**src/rtl/alu_op_sequencer_if.sv**
```systemverilog
// Bundle of requester, response and ALU pin signals for alu_op_sequencer.
// master: requester/consumer/ALU side. slave: the sequencer itself.
interface alu_op_sequencer_if;
  logic       r0_valid;
  logic       r0_ready;
  logic [2:0] r0_op;
  logic [1:0] r0_fsel;
  logic [7:0] r0_a;
  logic [7:0] r0_b;
  logic       r0_use_acc;

  logic       r1_valid;
  logic       r1_ready;
  logic [2:0] r1_op;
  logic [1:0] r1_fsel;
  logic [7:0] r1_a;
  logic [7:0] r1_b;
  logic       r1_use_acc;

  logic        resp_valid;
  logic        resp_ready;
  logic        resp_id;
  logic [13:0] resp_result;
  logic        resp_flag;
  logic        resp_ovf;

  logic [7:0] alu_operand;
  logic [7:0] alu_ctrl;
  logic [7:0] alu_res_lo;
  logic [7:0] alu_res_hi;

  logic busy;

  modport master (
    output r0_valid, r0_op, r0_fsel, r0_a, r0_b, r0_use_acc,
    output r1_valid, r1_op, r1_fsel, r1_a, r1_b, r1_use_acc,
    input  r0_ready, r1_ready,
    input  resp_valid, resp_id, resp_result, resp_flag, resp_ovf,
    output resp_ready,
    input  alu_operand, alu_ctrl,
    output alu_res_lo, alu_res_hi,
    input  busy
  );

  modport slave (
    input  r0_valid, r0_op, r0_fsel, r0_a, r0_b, r0_use_acc,
    input  r1_valid, r1_op, r1_fsel, r1_a, r1_b, r1_use_acc,
    output r0_ready, r1_ready,
    output resp_valid, resp_id, resp_result, resp_flag, resp_ovf,
    input  resp_ready,
    output alu_operand, alu_ctrl,
    input  alu_res_lo, alu_res_hi,
    output busy
  );
endinterface

```
**src/rtl/alu_op_sequencer.sv**
```systemverilog
// alu_op_sequencer: arbitrates two requesters onto one 8-bit ALU tile and
// sequences load A / load B / execute over the ALU's single operand bus,
// returning the captured result on a valid/ready response port.
// Optional feature macro: ACCUM_EN (accumulator substitutable for operand A).
module alu_op_sequencer #(
  parameter int EXEC_WAIT = 1,
  parameter bit ARB_FIXED = 1'b0
) (
  input logic              clk,
  input logic              rst_n,
  alu_op_sequencer_if.slave bus
);

  typedef enum logic [2:0] {
    IDLE   = 3'd0,
    LOAD_A = 3'd1,
    LOAD_B = 3'd2,
    EXEC   = 3'd3,
    RESP   = 3'd4
  } state_t;

  localparam int CNT_W = (EXEC_WAIT > 1) ? $clog2(EXEC_WAIT) : 1;
  localparam logic [CNT_W-1:0] CNT_LAST = CNT_W'(EXEC_WAIT - 1);

  state_t           state;
  logic [2:0]       op_q;
  logic [1:0]       fsel_q;
  logic [7:0]       a_q;
  logic [7:0]       b_q;
  logic             id_q;
  logic             last_q;      // 1 = r1 was granted last, so r0 is favoured
  logic [CNT_W-1:0] cnt;
  logic [7:0]       operand_q;
  logic [7:0]       ctrl_q;
  logic             resp_valid_q;
  logic             resp_id_q;
  logic [13:0]      resp_result_q;
  logic             resp_flag_q;
  logic             resp_ovf_q;

  logic       gnt0;
  logic       gnt1;
  logic       accept;
  logic [2:0] sel_op;
  logic [1:0] sel_fsel;
  logic [7:0] sel_a;
  logic [7:0] sel_b;

`ifdef ACCUM_EN
  logic [7:0] acc_q;
  logic       sel_use_acc;
`else
  logic       unused_use_acc;
  assign unused_use_acc = bus.r0_use_acc ^ bus.r1_use_acc;
`endif

  // Grant: only in IDLE; single valid wins outright, contention goes to
  // the pointer (round-robin) or to r0 (fixed priority).
  always_comb begin
    gnt0 = 1'b0;
    gnt1 = 1'b0;
    if (state == IDLE) begin
      if (bus.r0_valid && bus.r1_valid) begin
        if (ARB_FIXED || last_q) gnt0 = 1'b1;
        else                     gnt1 = 1'b1;
      end else if (bus.r0_valid) begin
        gnt0 = 1'b1;
      end else if (bus.r1_valid) begin
        gnt1 = 1'b1;
      end
    end
  end

  // Select the granted requester's fields for latching at accept.
  always_comb begin
    sel_op   = gnt1 ? bus.r1_op   : bus.r0_op;
    sel_fsel = gnt1 ? bus.r1_fsel : bus.r0_fsel;
    sel_b    = gnt1 ? bus.r1_b    : bus.r0_b;
`ifdef ACCUM_EN
    sel_use_acc = gnt1 ? bus.r1_use_acc : bus.r0_use_acc;
    sel_a       = sel_use_acc ? acc_q : (gnt1 ? bus.r1_a : bus.r0_a);
`else
    sel_a       = gnt1 ? bus.r1_a : bus.r0_a;
`endif
  end

  assign accept = gnt0 | gnt1;

  // Sequencer FSM; ALU pin drive is registered so it lines up with the state.
  always_ff @(posedge clk) begin
    if (!rst_n) begin
      state         <= IDLE;
      op_q          <= 3'd0;
      fsel_q        <= 2'd0;
      a_q           <= 8'd0;
      b_q           <= 8'd0;
      id_q          <= 1'b0;
      last_q        <= 1'b1;
      cnt           <= '0;
      operand_q     <= 8'd0;
      ctrl_q        <= 8'h08;
      resp_valid_q  <= 1'b0;
      resp_id_q     <= 1'b0;
      resp_result_q <= 14'd0;
      resp_flag_q   <= 1'b0;
      resp_ovf_q    <= 1'b0;
`ifdef ACCUM_EN
      acc_q         <= 8'd0;
`endif
    end else begin
      case (state)
        IDLE: begin
          // operand keeps the last latched A so the ALU A register stays intact
          if (accept) begin
            op_q      <= sel_op;
            fsel_q    <= sel_fsel;
            a_q       <= sel_a;
            b_q       <= sel_b;
            id_q      <= gnt1;
            last_q    <= gnt1;
            operand_q <= sel_a;
            ctrl_q    <= {2'b00, sel_fsel, 1'b1, sel_op};
            state     <= LOAD_A;
          end
        end
        LOAD_A: begin
          operand_q <= b_q;
          ctrl_q    <= {2'b00, fsel_q, 1'b0, op_q};
          state     <= LOAD_B;
        end
        LOAD_B: begin
          // re-present A with en_a=1 so B is not overwritten during EXEC
          operand_q <= a_q;
          ctrl_q    <= {2'b00, fsel_q, 1'b1, op_q};
          cnt       <= '0;
          state     <= EXEC;
        end
        EXEC: begin
          if (cnt == CNT_LAST) begin
            resp_result_q <= {bus.alu_res_hi[5:0], bus.alu_res_lo};
            resp_flag_q   <= bus.alu_res_hi[6];
            resp_ovf_q    <= bus.alu_res_hi[7];
            resp_id_q     <= id_q;
            resp_valid_q  <= 1'b1;
            state         <= RESP;
          end else begin
            cnt <= cnt + CNT_W'(1);
          end
        end
        RESP: begin
          if (resp_ready_ok()) begin
            resp_valid_q <= 1'b0;
            ctrl_q       <= 8'h08;
`ifdef ACCUM_EN
            acc_q        <= resp_result_q[7:0];
`endif
            state        <= IDLE;
          end
        end
        default: state <= IDLE;
      endcase
    end
  end

  function automatic logic resp_ready_ok();
    return resp_valid_q && bus.resp_ready;
  endfunction

  assign bus.r0_ready    = gnt0;
  assign bus.r1_ready    = gnt1;
  assign bus.resp_valid  = resp_valid_q;
  assign bus.resp_id     = resp_id_q;
  assign bus.resp_result = resp_result_q;
  assign bus.resp_flag   = resp_flag_q;
  assign bus.resp_ovf    = resp_ovf_q;
  assign bus.alu_operand = operand_q;
  assign bus.alu_ctrl    = ctrl_q;
  assign bus.busy        = (state != IDLE);

endmodule

```
**src/flat_wrapper.sv**
```systemverilog
// flat-port wrapper written by rule: the top's interface ports become plain ports
module alu_op_sequencer_flat 
#(
  parameter int EXEC_WAIT = 1,
  parameter bit ARB_FIXED = 1'b0
)
  (clk, rst_n, bus_r0_valid, bus_r0_op, bus_r0_fsel, bus_r0_a, bus_r0_b, bus_r0_use_acc, bus_r1_valid, bus_r1_op, bus_r1_fsel, bus_r1_a, bus_r1_b, bus_r1_use_acc, bus_r0_ready, bus_r1_ready, bus_resp_valid, bus_resp_id, bus_resp_result, bus_resp_flag, bus_resp_ovf, bus_resp_ready, bus_alu_operand, bus_alu_ctrl, bus_alu_res_lo, bus_alu_res_hi, bus_busy);
  alu_op_sequencer_if bus_i ();
  input logic clk;
  input logic rst_n;
  input wire logic [$bits(bus_i.r0_valid)-1:0] bus_r0_valid;
  input wire logic [$bits(bus_i.r0_op)-1:0] bus_r0_op;
  input wire logic [$bits(bus_i.r0_fsel)-1:0] bus_r0_fsel;
  input wire logic [$bits(bus_i.r0_a)-1:0] bus_r0_a;
  input wire logic [$bits(bus_i.r0_b)-1:0] bus_r0_b;
  input wire logic [$bits(bus_i.r0_use_acc)-1:0] bus_r0_use_acc;
  input wire logic [$bits(bus_i.r1_valid)-1:0] bus_r1_valid;
  input wire logic [$bits(bus_i.r1_op)-1:0] bus_r1_op;
  input wire logic [$bits(bus_i.r1_fsel)-1:0] bus_r1_fsel;
  input wire logic [$bits(bus_i.r1_a)-1:0] bus_r1_a;
  input wire logic [$bits(bus_i.r1_b)-1:0] bus_r1_b;
  input wire logic [$bits(bus_i.r1_use_acc)-1:0] bus_r1_use_acc;
  output wire logic [$bits(bus_i.r0_ready)-1:0] bus_r0_ready;
  output wire logic [$bits(bus_i.r1_ready)-1:0] bus_r1_ready;
  output wire logic [$bits(bus_i.resp_valid)-1:0] bus_resp_valid;
  output wire logic [$bits(bus_i.resp_id)-1:0] bus_resp_id;
  output wire logic [$bits(bus_i.resp_result)-1:0] bus_resp_result;
  output wire logic [$bits(bus_i.resp_flag)-1:0] bus_resp_flag;
  output wire logic [$bits(bus_i.resp_ovf)-1:0] bus_resp_ovf;
  input wire logic [$bits(bus_i.resp_ready)-1:0] bus_resp_ready;
  output wire logic [$bits(bus_i.alu_operand)-1:0] bus_alu_operand;
  output wire logic [$bits(bus_i.alu_ctrl)-1:0] bus_alu_ctrl;
  input wire logic [$bits(bus_i.alu_res_lo)-1:0] bus_alu_res_lo;
  input wire logic [$bits(bus_i.alu_res_hi)-1:0] bus_alu_res_hi;
  output wire logic [$bits(bus_i.busy)-1:0] bus_busy;
  assign bus_i.r0_valid = bus_r0_valid;
  assign bus_i.r0_op = bus_r0_op;
  assign bus_i.r0_fsel = bus_r0_fsel;
  assign bus_i.r0_a = bus_r0_a;
  assign bus_i.r0_b = bus_r0_b;
  assign bus_i.r0_use_acc = bus_r0_use_acc;
  assign bus_i.r1_valid = bus_r1_valid;
  assign bus_i.r1_op = bus_r1_op;
  assign bus_i.r1_fsel = bus_r1_fsel;
  assign bus_i.r1_a = bus_r1_a;
  assign bus_i.r1_b = bus_r1_b;
  assign bus_i.r1_use_acc = bus_r1_use_acc;
  assign bus_r0_ready = bus_i.r0_ready;
  assign bus_r1_ready = bus_i.r1_ready;
  assign bus_resp_valid = bus_i.resp_valid;
  assign bus_resp_id = bus_i.resp_id;
  assign bus_resp_result = bus_i.resp_result;
  assign bus_resp_flag = bus_i.resp_flag;
  assign bus_resp_ovf = bus_i.resp_ovf;
  assign bus_i.resp_ready = bus_resp_ready;
  assign bus_alu_operand = bus_i.alu_operand;
  assign bus_alu_ctrl = bus_i.alu_ctrl;
  assign bus_i.alu_res_lo = bus_alu_res_lo;
  assign bus_i.alu_res_hi = bus_alu_res_hi;
  assign bus_busy = bus_i.busy;
  alu_op_sequencer #(.EXEC_WAIT(EXEC_WAIT), .ARB_FIXED(ARB_FIXED)) u_core (.clk(clk), .rst_n(rst_n), .bus(bus_i));
endmodule
```
**config.mk**
```make
export PLATFORM = ihp-sg13g2
export DESIGN_NAME = alu_op_sequencer_flat
export DESIGN_NICKNAME = d
export VERILOG_FILES = /design/src/rtl/alu_op_sequencer_if.sv /design/src/rtl/alu_op_sequencer.sv /design/src/flat_wrapper.sv
export SDC_FILE = /design/constraint.sdc
export NUM_CORES = 1
export LEC_CHECK = 0
export BUFFER_PORTS_ARGS = -buffer_cell sg13g2_buf_2
export CELL_PAD_IN_SITES_DETAIL_PLACEMENT = 1
export CELL_PAD_IN_SITES_GLOBAL_PLACEMENT = 2
export CORE_UTILIZATION = 36
export DETAILED_ROUTE_END_ITERATION = 8
export PLACE_DENSITY_LB_ADDON = 0.1
export SETUP_SLACK_MARGIN = 0.5
export SKIP_CTS_REPAIR_TIMING = 1
export SYNTH_ARGS = -nofsm -noshare
export SYNTH_HDL_FRONTEND = slang
export SYNTH_SLANG_ARGS = --single-unit
```
**constraint.sdc**
```tcl
create_clock -name clk -period 2.7 [get_ports clk]
set_clock_uncertainty 0.05 [all_clocks]
set_input_delay 0.135 -clock clk [delete_from_list [all_inputs] [get_ports clk]]
set_output_delay 0.135 -clock clk [all_outputs]
set_load 0.01 [all_outputs]
```
==> metrics, run 1 <==
status=complete, but fails checks; failing checks=fanout limit; crit end category=flip-flop; TritonCTS Buffers=17; 1st-pass router iterations=6; CTS tree=built; Syn Area/Cell=between 15 and 20 um^2; worst min-delay path category=input pin to flip-flop; antenna violations before repair=0; Well Taps=0; Pins Over Slew Limit=0; critical path startpoint category=flip-flop; Vias per Instance=around 5.1; die area=~25000 um^2; clock sinks=between 50 and 60; CORE AREA=around 15000 um^2; Port Buffers=97; Final Cycle Share=0.623; Synth Instances=approximately 300; max-fanout violation count=1; height of the die=158 um; final design utilization=0.483; drt wl/cell=24.1 um; share of cells above drive strength 1=0.246; clk root buf=buf_4; area growth from synthesis to layout=31.5%; DP HPWL=9.41 mm; synth warn=1; Yosys reg bits=between 50 and 60; DRC=0; cell row count=32; hold_ws=0.0119 ns; worst skew pair latency=0.32 ns; Max VDD drop=around 4 mV; pre-CTS WS=~0.96 ns; critical path arrival=1.83 ns; r2r startpoint=u_core.state[0]; HP Start=bus_resp_ready; Rel. slew slack=0.818; Starting Density=0.367; setup_tns=0 ns; vias in the first global route=approximately 2900; r2r setup slk=~1.0 ns; chip width=158 um; Post-Route WL=11.8 mm; fmax=roughly 600 MHz; Worst Reg-to-Reg Cells=6; crit-path max FO=8; Final Hold Viols=0; dominant synthesized flop cell=dfrbpq_1; Worst Tran Pin Value=roughly 0.46 ns; Tmin final=between 1.5 and 2 ns; Power Dens Cells=approximately 320 nW/um^2; Metal3 routed WL=around 4.8 mm; RSZ-0062 raised after global routing=no; Setup-failing EPs final=0; I/O pin count=approximately 100; register area=2840 um^2; Worst-path clk slew=around 0.030 ns; global route hottest layer=Metal2; ANT nets after route=0; vias=between 2000 and 2500; Metal4 wire length=just over 200 um; first-pass GRT wire length=~18 mm; routability cong.=approximately 0.52; global-route usage over all layers=0.0661; hold endpoint=u_core.state[2]; Max-cap violations=0; maximum clock insertion buffer count=2; part of the Yosys area used for sequential elements=0.525; hold path depth=4; Metal4 Usage GRT=0.00184; WL Metal2=~6.8 mm; Metal2 Track Usage GR=0.174; reg-to-reg endpoint=u_core.bus.alu_ctrl[4]; Required @ worst endpoint=roughly 2.9 ns; multi-input gate area in the final layout=approximately 2300 um^2; largest net degree at the start of global routing=17; H-tree depth=4; DR iter-0 viols=73; final worst slack=a little over 1 ns; Layout Nets=549; post-synthesis instance area=5410 um^2; Antenna Cells=0; Setup CP Type=flip-flop to flip-flop; Lkg Pwr=roughly 470 nW; Synth cell types=29; Metal3 Use GR=0.0973; global route overflow=0; # fillers=1043
[through the flow]
step	total power, W	instances	area (um^2)
after floorplan	0.00150	360	5830
after global placement	0.00161	464	6680
after detailed placement	0.00161	464	6680
after CTS	0.00233	487	7100
after global routing	0.00242	488	7120
final	0.00230	488	7120
[power by group]
group,switching [W],total (W),internal (W)
sequential,0.0000281,0.00129,0.00126
clock,0.000249,0.000701,0.000451
combinational,0.000170,0.000309,0.000139
[registers in the layout, indices dropped and copies added, names as in the netlist]
| register | count |
|---|---|
| u_core.last_q | 1 |
| u_core.bus.resp_ovf | 1 |
| u_core.bus.alu_ctrl | 6 |
| u_core.bus.resp_id | 1 |
| u_core.op_q | 3 |
| u_core.bus.resp_valid | 1 |
| u_core.b_q | 8 |
| u_core.bus.resp_result | 14 |
| u_core.bus.alu_operand | 8 |
| u_core.id_q | 1 |
| u_core.state | 3 |
| u_core.bus.resp_flag | 1 |
| u_core.fsel_q | 2 |
| u_core.a_q | 8 |
[layout make-up]
cell class,instances,area share
Multi-Input combinational cell,214,0.319
Clock inverter,6,0.00459
Sequential cell,58,0.399
Tie cell,60,0.0612
Inverter,5,0.00408
Clock buffer,17,0.0551
Timing Repair Buffer,128,0.157
[worst max path at each step]
stage | startpoint | to | slack (ns) | cells after the start
after floorplan | u_core.state[1] | u_core.bus.alu_ctrl[0] | 1.58 | 8
after global placement | u_core.state[0] | u_core.bus.alu_ctrl[0] | 0.98 | 6
after detailed placement | u_core.state[0] | u_core.bus.alu_ctrl[0] | 0.96 | 6
after CTS | u_core.state[0] | u_core.bus.alu_ctrl[0] | 0.95 | 6
after global routing | u_core.state[0] | u_core.bus.alu_ctrl[0] | 0.81 | 6
final | u_core.state[0] | u_core.bus.alu_ctrl[4] | 1.02 | 6
[placed cells by master, fill, tap and decap left out, drive strengths merged]
cell and instances:
buf 144, nor2b 7, nor3 7, nand3 1, nand2 22, a21o 2, tielo 2, o21ai 43
nand2b 2, dfrbpq 58, inv 11, xor2 1, nand4 1, tiehi 58, a21oi 35, dlygate4sd3 1
nor2 21, mux2 38, and2 18, or2 2, a22oi 14
[metal layers]
| metal | up-vias | share of wire |
|---|---|---|
| Metal5 | - | 0 |
| Metal4 | 0 | 0.017 |
| Metal3 | 24 | 0.41 |
| Metal2 | 1063 | 0.58 |
| Metal1 | 1406 | - |
[critical path: stages, from the launching register on]
cell	delay, ns
dfrbpq_1	0.25
nor3_2	0.20
nand3_1	0.44
buf_1	0.26
mux2_1	0.20
a22oi_1	0.08
a21oi_1	0.09
[synth_stat cells, types with 3 or more instances]
master | n | share of area
nor3_1 | 6 | 0.010
buf_1 | 14 | 0.019
a21oi_1 | 34 | 0.057
and2_1 | 18 | 0.030
mux2_1 | 38 | 0.13
nor2b_1 | 5 | 0.0084
buf_2 | 3 | 0.0050
dfrbpq_1 | 58 | 0.53
inv_1 | 4 | 0.0040
nand2_1 | 22 | 0.030
buf_4 | 4 | 0.011
nor2_1 | 20 | 0.027
o21ai_1 | 43 | 0.072
a22oi_1 | 14 | 0.028
[cells by family after synthesis]
| family | synth area share |
|---|---|
| XOR/XNOR | 0.00268 |
| AND/OR/NAND/NOR | 0.125 |
| other | 0.00268 |
| multiplexers | 0.127 |
| flip-flops | 0.525 |
| buffers and inverters | 0.0526 |
| AO/OA/AOI/OAI | 0.165 |
No activity file was read; power rests on OpenSTA's default activity.
==> run 2: changes to the inputs <==
- CORE_UTILIZATION: 36 -> 30
- clock period: 2.7 -> 1.4 ns (I/O delays scaled with it)
==> run 2 against run 1 <==
Effect of this change:
- sequential power rose by 93%
- clock power is 110% higher
- total power is 110% higher
- combinational power grew to 2.6 times the previous value
- global-route usage is 0.56 points lower
- largest cell class unchanged
- the run ends with hold timing, fanout limit unresolved
- setup slack worse by 0.81 ns
- cell area is 18% higher
- critical path depth grew 2
- register-to-register slack got worse by 0.81 ns
- sequential share of layout area fell by 6.0 points
- first-iteration DRC count is 1.4% higher
- core utilization shrank 0.84 points
==> metrics, run 2 (same netlist as run 1, synthesis figures left out) <==
DR iter-0 viols=74 (was 73); DP HPWL=9.56 mm (was 9.41 mm); TritonCTS Buffers=17 (unchanged); Setup CP Type=flip-flop to flip-flop (unchanged); final worst slack=0.211 ns (was 1.02 ns); chip width=169 um (was 158 um); reg-to-reg endpoint=u_core.a_q[6] (was u_core.bus.alu_ctrl[4]); crit end category=flip-flop (unchanged); Max VDD drop=4.55 mV (was 4.10 mV); Comb pwr share=0.170 (was 0.134); final design utilization=0.474 (was 0.483); ANT nets after route=0 (unchanged); Clock Power Share=0.308 (was 0.305); Rel. slew slack=0.869 (was 0.818); Placed Area=6770 um^2 (was 6680 um^2); vias in the first global route=2919 (was 2860); Sequential Power Share=0.522 (was 0.561); first-pass GRT wire length=19.2 mm (was 18.3 mm); hold endpoint=u_core.bus.resp_result[9] (was u_core.state[2]); Lkg Pwr=602 nW (was 472 nW); pre-CTS WS=0.140 ns (was 0.958 ns); critical path startpoint category=flip-flop (unchanged); H-tree depth=4 (unchanged); area growth from synthesis to layout=55.2% (was 31.5%); Top cell by count, worst path=buf_8; critical path arrival=1.35 ns (was 1.83 ns); global route overflow=0 (unchanged); Worst Tran Pin Value=0.329 ns (was 0.457 ns); clk root buf=buf_4 (unchanged); Tmin final=1.19 ns (was 1.68 ns); r2r startpoint=u_core.state[1] (was u_core.state[0]); vias=2832 (was 2493); DRC=0 (unchanged); Max-cap violations=0 (unchanged); antenna violations before repair=0 (unchanged); clock sinks=58 (unchanged); Setup-failing EPs final=0 (unchanged); Antenna Cells=0 (unchanged); maximum clock insertion buffer count=2 (unchanged); RSZ-0062 raised after global routing=yes (was no); Vias per Instance=5.04 (was 5.11); drt wl/cell=24.1 um (about the same); die area=28700 um^2 (was 24800 um^2); cell row count=35 (was 32); hold path depth=3 (was 4); max reg flops=14 (unchanged); CTS tree=built (unchanged); Starting Density=0.305 (was 0.367); Worst-path clk slew=0.03 ns (about the same); overall power=0.00477 W (was 0.00230 W); share of cells above drive strength 1=0.315 (was 0.246); CORE AREA=17700 um^2 (was 14700 um^2); Well Taps=0 (unchanged); slowest CP cell=dfrbpq_2 (was nand3_1); height of the die=169 um (was 158 um); Pins Over Slew Limit=0 (unchanged); fmax=841 MHz (was 595 MHz); Design Area, Final=8400 um^2 (was 7120 um^2); 1st-pass router iterations=4 (was 6); most frequent cells in the layout=buf_2 (104), tiehi (58), dfrbpq_1 (55), o21ai_1 (43) (was buf_2 (97), dfrbpq_1 (58), tiehi (58), o21ai_1 (43), mux2_1 (38)); commonest non-fill, non-tap cell in the layout=buf_2 (unchanged); Post-Route WL=13.5 mm (was 11.8 mm); setup_tns=0 ns (unchanged); worst skew pair latency=0.33 ns (was 0.32 ns); routability cong.=0.509 (was 0.523); status=complete, but fails checks (unchanged); crit-path max FO=5 (was 8); max-fanout violation count=1 (unchanged); Layout Nets=614 (was 549); largest net degree at the start of global routing=17 (unchanged); Final Hold Viols=1 (was 0); Worst Reg-to-Reg Cells=8 (was 6); Net Sw Frac=0.203 (was 0.195); Int Pwr=0.00380 W (was 0.00185 W); max incr delay on CP=0.19 ns (was 0.44 ns); I/O pin count=102 (unchanged); Power Dens Cells=568 nW/um^2 (was 323 nW/um^2); Required @ worst endpoint=1.56 ns (was 2.85 ns); Final Cycle Share=0.850 (was 0.623); CP cell instances=nor3_2 > nand3_1 > buf_8 > buf_8 > buf_8 > mux2_1 > nand2_2 > a21oi_2 (was nor3_2 > nand3_1 > buf_1 > mux2_1 > a22oi_1 > a21oi_1); hold_ws=-0.00479 ns (was 0.0119 ns); r2r setup slk=0.21 ns (was 1.02 ns); Port Buffers=97 (unchanged); worst min-delay path category=input pin to flip-flop (unchanged); global-route usage over all layers=0.0605 (was 0.0661); HP Start=rst_n (was bus_resp_ready); failing checks=hold timing, fanout limit (was fanout limit); P_sw=0.000967 W (was 0.000447 W)
-- run 2: cell types whose count changed in the layout (fill, tap and decap cells not counted), sizes merged --
cell	change
buf	+33
dlygate4sd3	+41
-- run 2: worst max-delay path: cells and delay by family (launching register included) --
| family | cells | cell delay, ns |
|---|---|---|
| AO/OA/AOI/OAI | 1 | 0.06 |
| buffers and inverters | 3 | 0.29 |
| flip-flops | 1 | 0.19 |
| multiplexers | 1 | 0.16 |
| AND/OR/NAND/NOR | 3 | 0.32 |
-- run 2: routing by layer --
| layer | vias up | wire length, um | global-route usage |
|---|---|---|---|
| Metal5 | - | 0 | 0 |
| Metal1 | 1552 | - | - |
| Metal4 | 0 | 238 | 0 |
| Metal2 | 1236 | 7660 | 0.155 |
| Metal3 | 44 | 5630 | 0.0939 |
-- run 2: power by group through the flow --
stage | logic, W | registers, W | clock network (W)
3_3_place_gp | 0.000623 | 0.00251 | 0
4_1_cts | 0.000634 | 0.00249 | 0.00151
6_report | 0.000813 | 0.00249 | 0.00147
5_1_grt | 0.000897 | 0.00250 | 0.00160
2_1_floorplan | 0.000419 | 0.00251 | 0
3_5_place_dp | 0.000631 | 0.00251 | 0
-- run 2: worst max-delay path by stage --
| stage | start | endpoint | cells past startpoint |
|---|---|---|---|
| finish | u_core.state[1] | u_core.a_q[6] | 8 |
| global placement | u_core.state[1] | u_core.bus.alu_ctrl[5] | 7 |
| global route | u_core.state[2] | bus_busy | 5 |
| floorplan | u_core.state[2] | u_core.b_q[0] | 8 |
| detailed placement | u_core.state[1] | u_core.bus.alu_ctrl[2] | 7 |
| CTS | u_core.state[0] | bus_r1_ready | 6 |
-- run 2: layout make-up --
class                           count  area (um^2)
Timing Repair Buffer              193         2180
Fill cell                        1200         9320
Tie cell                           60          435
Inverter                            5         39.9
Clock inverter                      6         32.7
Sequential cell                    58         2850
Multi-Input combinational cell    214         2410
Clock buffer                       26          457
-- run 2: per-stage QoR --
step           cells  hold slack (ns)
2_1_floorplan    360            0.188
3_3_place_gp     467            0.220
3_5_place_dp     467            0.231
4_1_cts          499           -0.124
5_1_grt          562         -0.00286
6_report         562         -0.00479
==> run 3: changes to the inputs <==
- ABC_AREA: not set -> 1
- CORE_UTILIZATION: 30 -> 32
- clock period: 1.4 -> 1.1 ns (I/O delays scaled with it)
==> run 3 against run 2 <==
Effect of this change:
- the flow finishes with violations (hold timing, fanout limit, setup timing)
- global-route usage rose by 0.72 points
- sequential power rose by 39%
- via count rose by 14%
- sequential cell count did not move
- core utilization rose by 7.7 points
- critical path depth did not move
- die area fell by 3.0%
- critical path type unchanged
- critical endpoint is now u_core.a_q[3]
==> metrics, run 3 <==
Setup-failing EPs final=35 (was 0); CTS tree=built (unchanged); final design utilization=0.551 (was 0.474); fmax=858 MHz (was 841 MHz); Worst Tran Pin Value=0.223 ns (was 0.329 ns); global-route usage over all layers=0.0677 (was 0.0605); critical path startpoint category=flip-flop (unchanged); part of the Yosys area used for sequential elements=0.511 (was 0.525); I/O pin count=102 (unchanged); status=complete, but fails checks (unchanged); Worst-path clk slew=0.03 ns (about the same); post-synthesis instance area=5560 um^2 (was 5410 um^2); DRC=0 (unchanged); Required @ worst endpoint=1.26 ns (was 1.56 ns); TritonCTS Buffers=17 (unchanged); clock sinks=58 (unchanged); Max-cap violations=0 (unchanged); Synth cell types=23 (was 29); hold_ws=-0.0533 ns (was -0.00479 ns); die area=27800 um^2 (was 28700 um^2); most numerous cell in the Yosys netlist=nand2_1 (was dfrbpq_1); commonest non-fill, non-tap cell in the layout=buf_2 (unchanged); clk root buf=buf_4 (unchanged); Yosys reg bits=58 (unchanged); Syn Area/Cell=14.6 um^2 (was 17.9 um^2); largest cells by area after synthesis=dfrbpq_1 (51%), nand2_1 (8.0%), a21oi_1 (7.0%) (was dfrbpq_1 (53%), mux2_1 (13%), o21ai_1 (7.2%)); area growth from synthesis to layout=67.6% (was 55.2%); vias=3234 (was 2832); worst skew pair latency=0.33 ns (about the same); max reg flops=14 (unchanged); Tmin final=1.17 ns (was 1.19 ns); cell row count=34 (was 35); first-pass GRT wire length=21.2 mm (was 19.2 mm); ANT nets after route=0 (unchanged); final worst slack=-0.0653 ns (was 0.211 ns); Layout Nets=745 (was 614); chip width=167 um (was 169 um); dominant synthesized flop cell=dfrbpq_1 (unchanged); crit-path max FO=6 (was 5); crit end category=flip-flop (unchanged); Max VDD drop=11.0 mV (was 4.55 mV); post-synthesis mux area share=0 (was 0.127); Post-Route WL=14.9 mm (was 13.5 mm); vias in the first global route=3296 (was 2919); max-fanout violation count=1 (unchanged); largest area contributor in the netlist=dfrbpq_1 (unchanged); Power Dens Cells=804 nW/um^2 (was 568 nW/um^2); most frequent cells in the layout=buf_2 (89), buf_1 (86), tiehi (58), buf_8 (54), nand2_1 (46) (was buf_2 (104), tiehi (58), dfrbpq_1 (55), o21ai_1 (43)); pre-CTS WS=-0.0619 ns (was 0.140 ns); global route overflow=0 (unchanged); Setup CP Type=flip-flop to flip-flop (unchanged); RSZ-0062 raised after global routing=yes (unchanged); failing checks=hold timing, fanout limit, setup timing (was hold timing, fanout limit); drt wl/cell=21.5 um (was 24.1 um); Rel. slew slack=0.911 (was 0.869); Pins Over Slew Limit=0 (unchanged); CORE AREA=16900 um^2 (was 17700 um^2); DP HPWL=10.6 mm (was 9.56 mm); post-synthesis simple-gate area fraction=0.242 (was 0.125); DR iter-0 viols=100 (was 74); synth warn=1 (unchanged); Well Taps=0 (unchanged); maximum clock insertion buffer count=2 (unchanged); critical path arrival=1.33 ns (was 1.35 ns); H-tree depth=4 (unchanged); Post-synth top cells=nand2_1 (61), dfrbpq_1 (58), a21oi_1 (43), inv_1 (41), nand2b_1 (41) (was dfrbpq_1 (58), o21ai_1 (43), mux2_1 (38), a21oi_1 (34), nand2_1 (22)); Final Cycle Share=1.06 (was 0.850); XOR/XNOR Fraction of Synth Area=0 (was 0.00268); height of the die=167 um (was 169 um); largest family of logic cells by synthesized area=simple AND/OR/NAND/NOR gates (was compound AO/OA/AOI/OAI gates); share of cells above drive strength 1=0.291 (was 0.315); Lkg Pwr=486 nW (was 602 nW); Antenna Cells=0 (unchanged); Starting Density=0.329 (was 0.305); antenna violations before repair=0 (unchanged); share of the synthesized area in the top cell type=0.511 (was 0.525); # fillers=1176 (was 1200); Final Hold Viols=8 (was 1); Port Buffers=97 (unchanged); 1st-pass router iterations=5 (was 4); Vias per Instance=4.67 (was 5.04); largest net degree at the start of global routing=17 (unchanged); Synth Instances=381 (was 302); compound-gate portion of the synthesized area=0.156 (was 0.165); routability cong.=0.529 (was 0.509); worst min-delay path category=input pin to flip-flop (unchanged)
-- run 3: logic make-up (layout without fill, tap and decap cells) --
family / after synthesis / in the layout
AND/OR/NAND/NOR: 165 / 165
flip-flops: 58 / 58
buffers and inverters: 63 / 317
AO/OA/AOI/OAI: 93 / 93
other: 2 / 60
-- run 3: final cells by class --
cell class | instances | area [um^2] | share of cell area
clock buffers | 26 | 457 | 0.0491
clock inverters | 6 | 32.7 | 0.00351
inverters | 42 | 254 | 0.0273
multi-input cells | 258 | 2310 | 0.248
flip-flops and latches | 58 | 2880 | 0.309
tie cells | 60 | 435 | 0.0467
repair buffers | 243 | 2950 | 0.317
-- run 3: stage by stage --
stage | setup TNS, ns | hold slack, ns | total power (W) | instance area, um^2 | instances
floorplan | 0 | 0.104 | 0.00442 | 6070 | 439
global placement | -0.0971 | 0.169 | 0.00501 | 7260 | 580
detailed placement | -0.506 | 0.172 | 0.00505 | 7260 | 580
CTS | -1.26 | -0.187 | 0.00698 | 7750 | 612
global route | -4.20 | -0.0606 | 0.00790 | 9320 | 693
finish | -1.08 | -0.0533 | 0.00749 | 9320 | 693
-- run 3: routing by layer --
metal / GRT usage / wire length, um / up-vias
Metal1: - / - / 1824
Metal2: 0.174 / 8750 / 1384
Metal3: 0.104 / 5960 / 26
Metal4: 0 / 227 / 0
Metal5: 0 / 0 / -
-- run 3: path summary, 6_finish.rpt --
check | depth (start not counted) | to | start | slack, ns
worst max-delay path | 8 | u_core.a_q[3] | u_core.state[1] | -0.07
worst min-delay path | 3 | u_core.a_q[1] | bus_r1_a[1] | -0.05
worst max register to register | 8 | u_core.a_q[3] | u_core.state[1] | -0.07
worst min register to register | 2 | u_core.b_q[7] | u_core.b_q[7] | 0.26
-- run 3: report_power, final --
part           switching [W]  internal [W]  total [W]
Clock               0.000700       0.00120    0.00190
Combinational       0.000962       0.00116    0.00212
Sequential          0.000126       0.00334    0.00347
-- run 3: worst max-delay path: stages (launching register included) --
cell,delay [ns]
dfrbpq_2,0.20
nor3_2,0.15
nand2_2,0.10
buf_8,0.10
buf_1,0.07
buf_2,0.08
o21ai_1,0.13
buf_1,0.11
a21oi_2,0.05
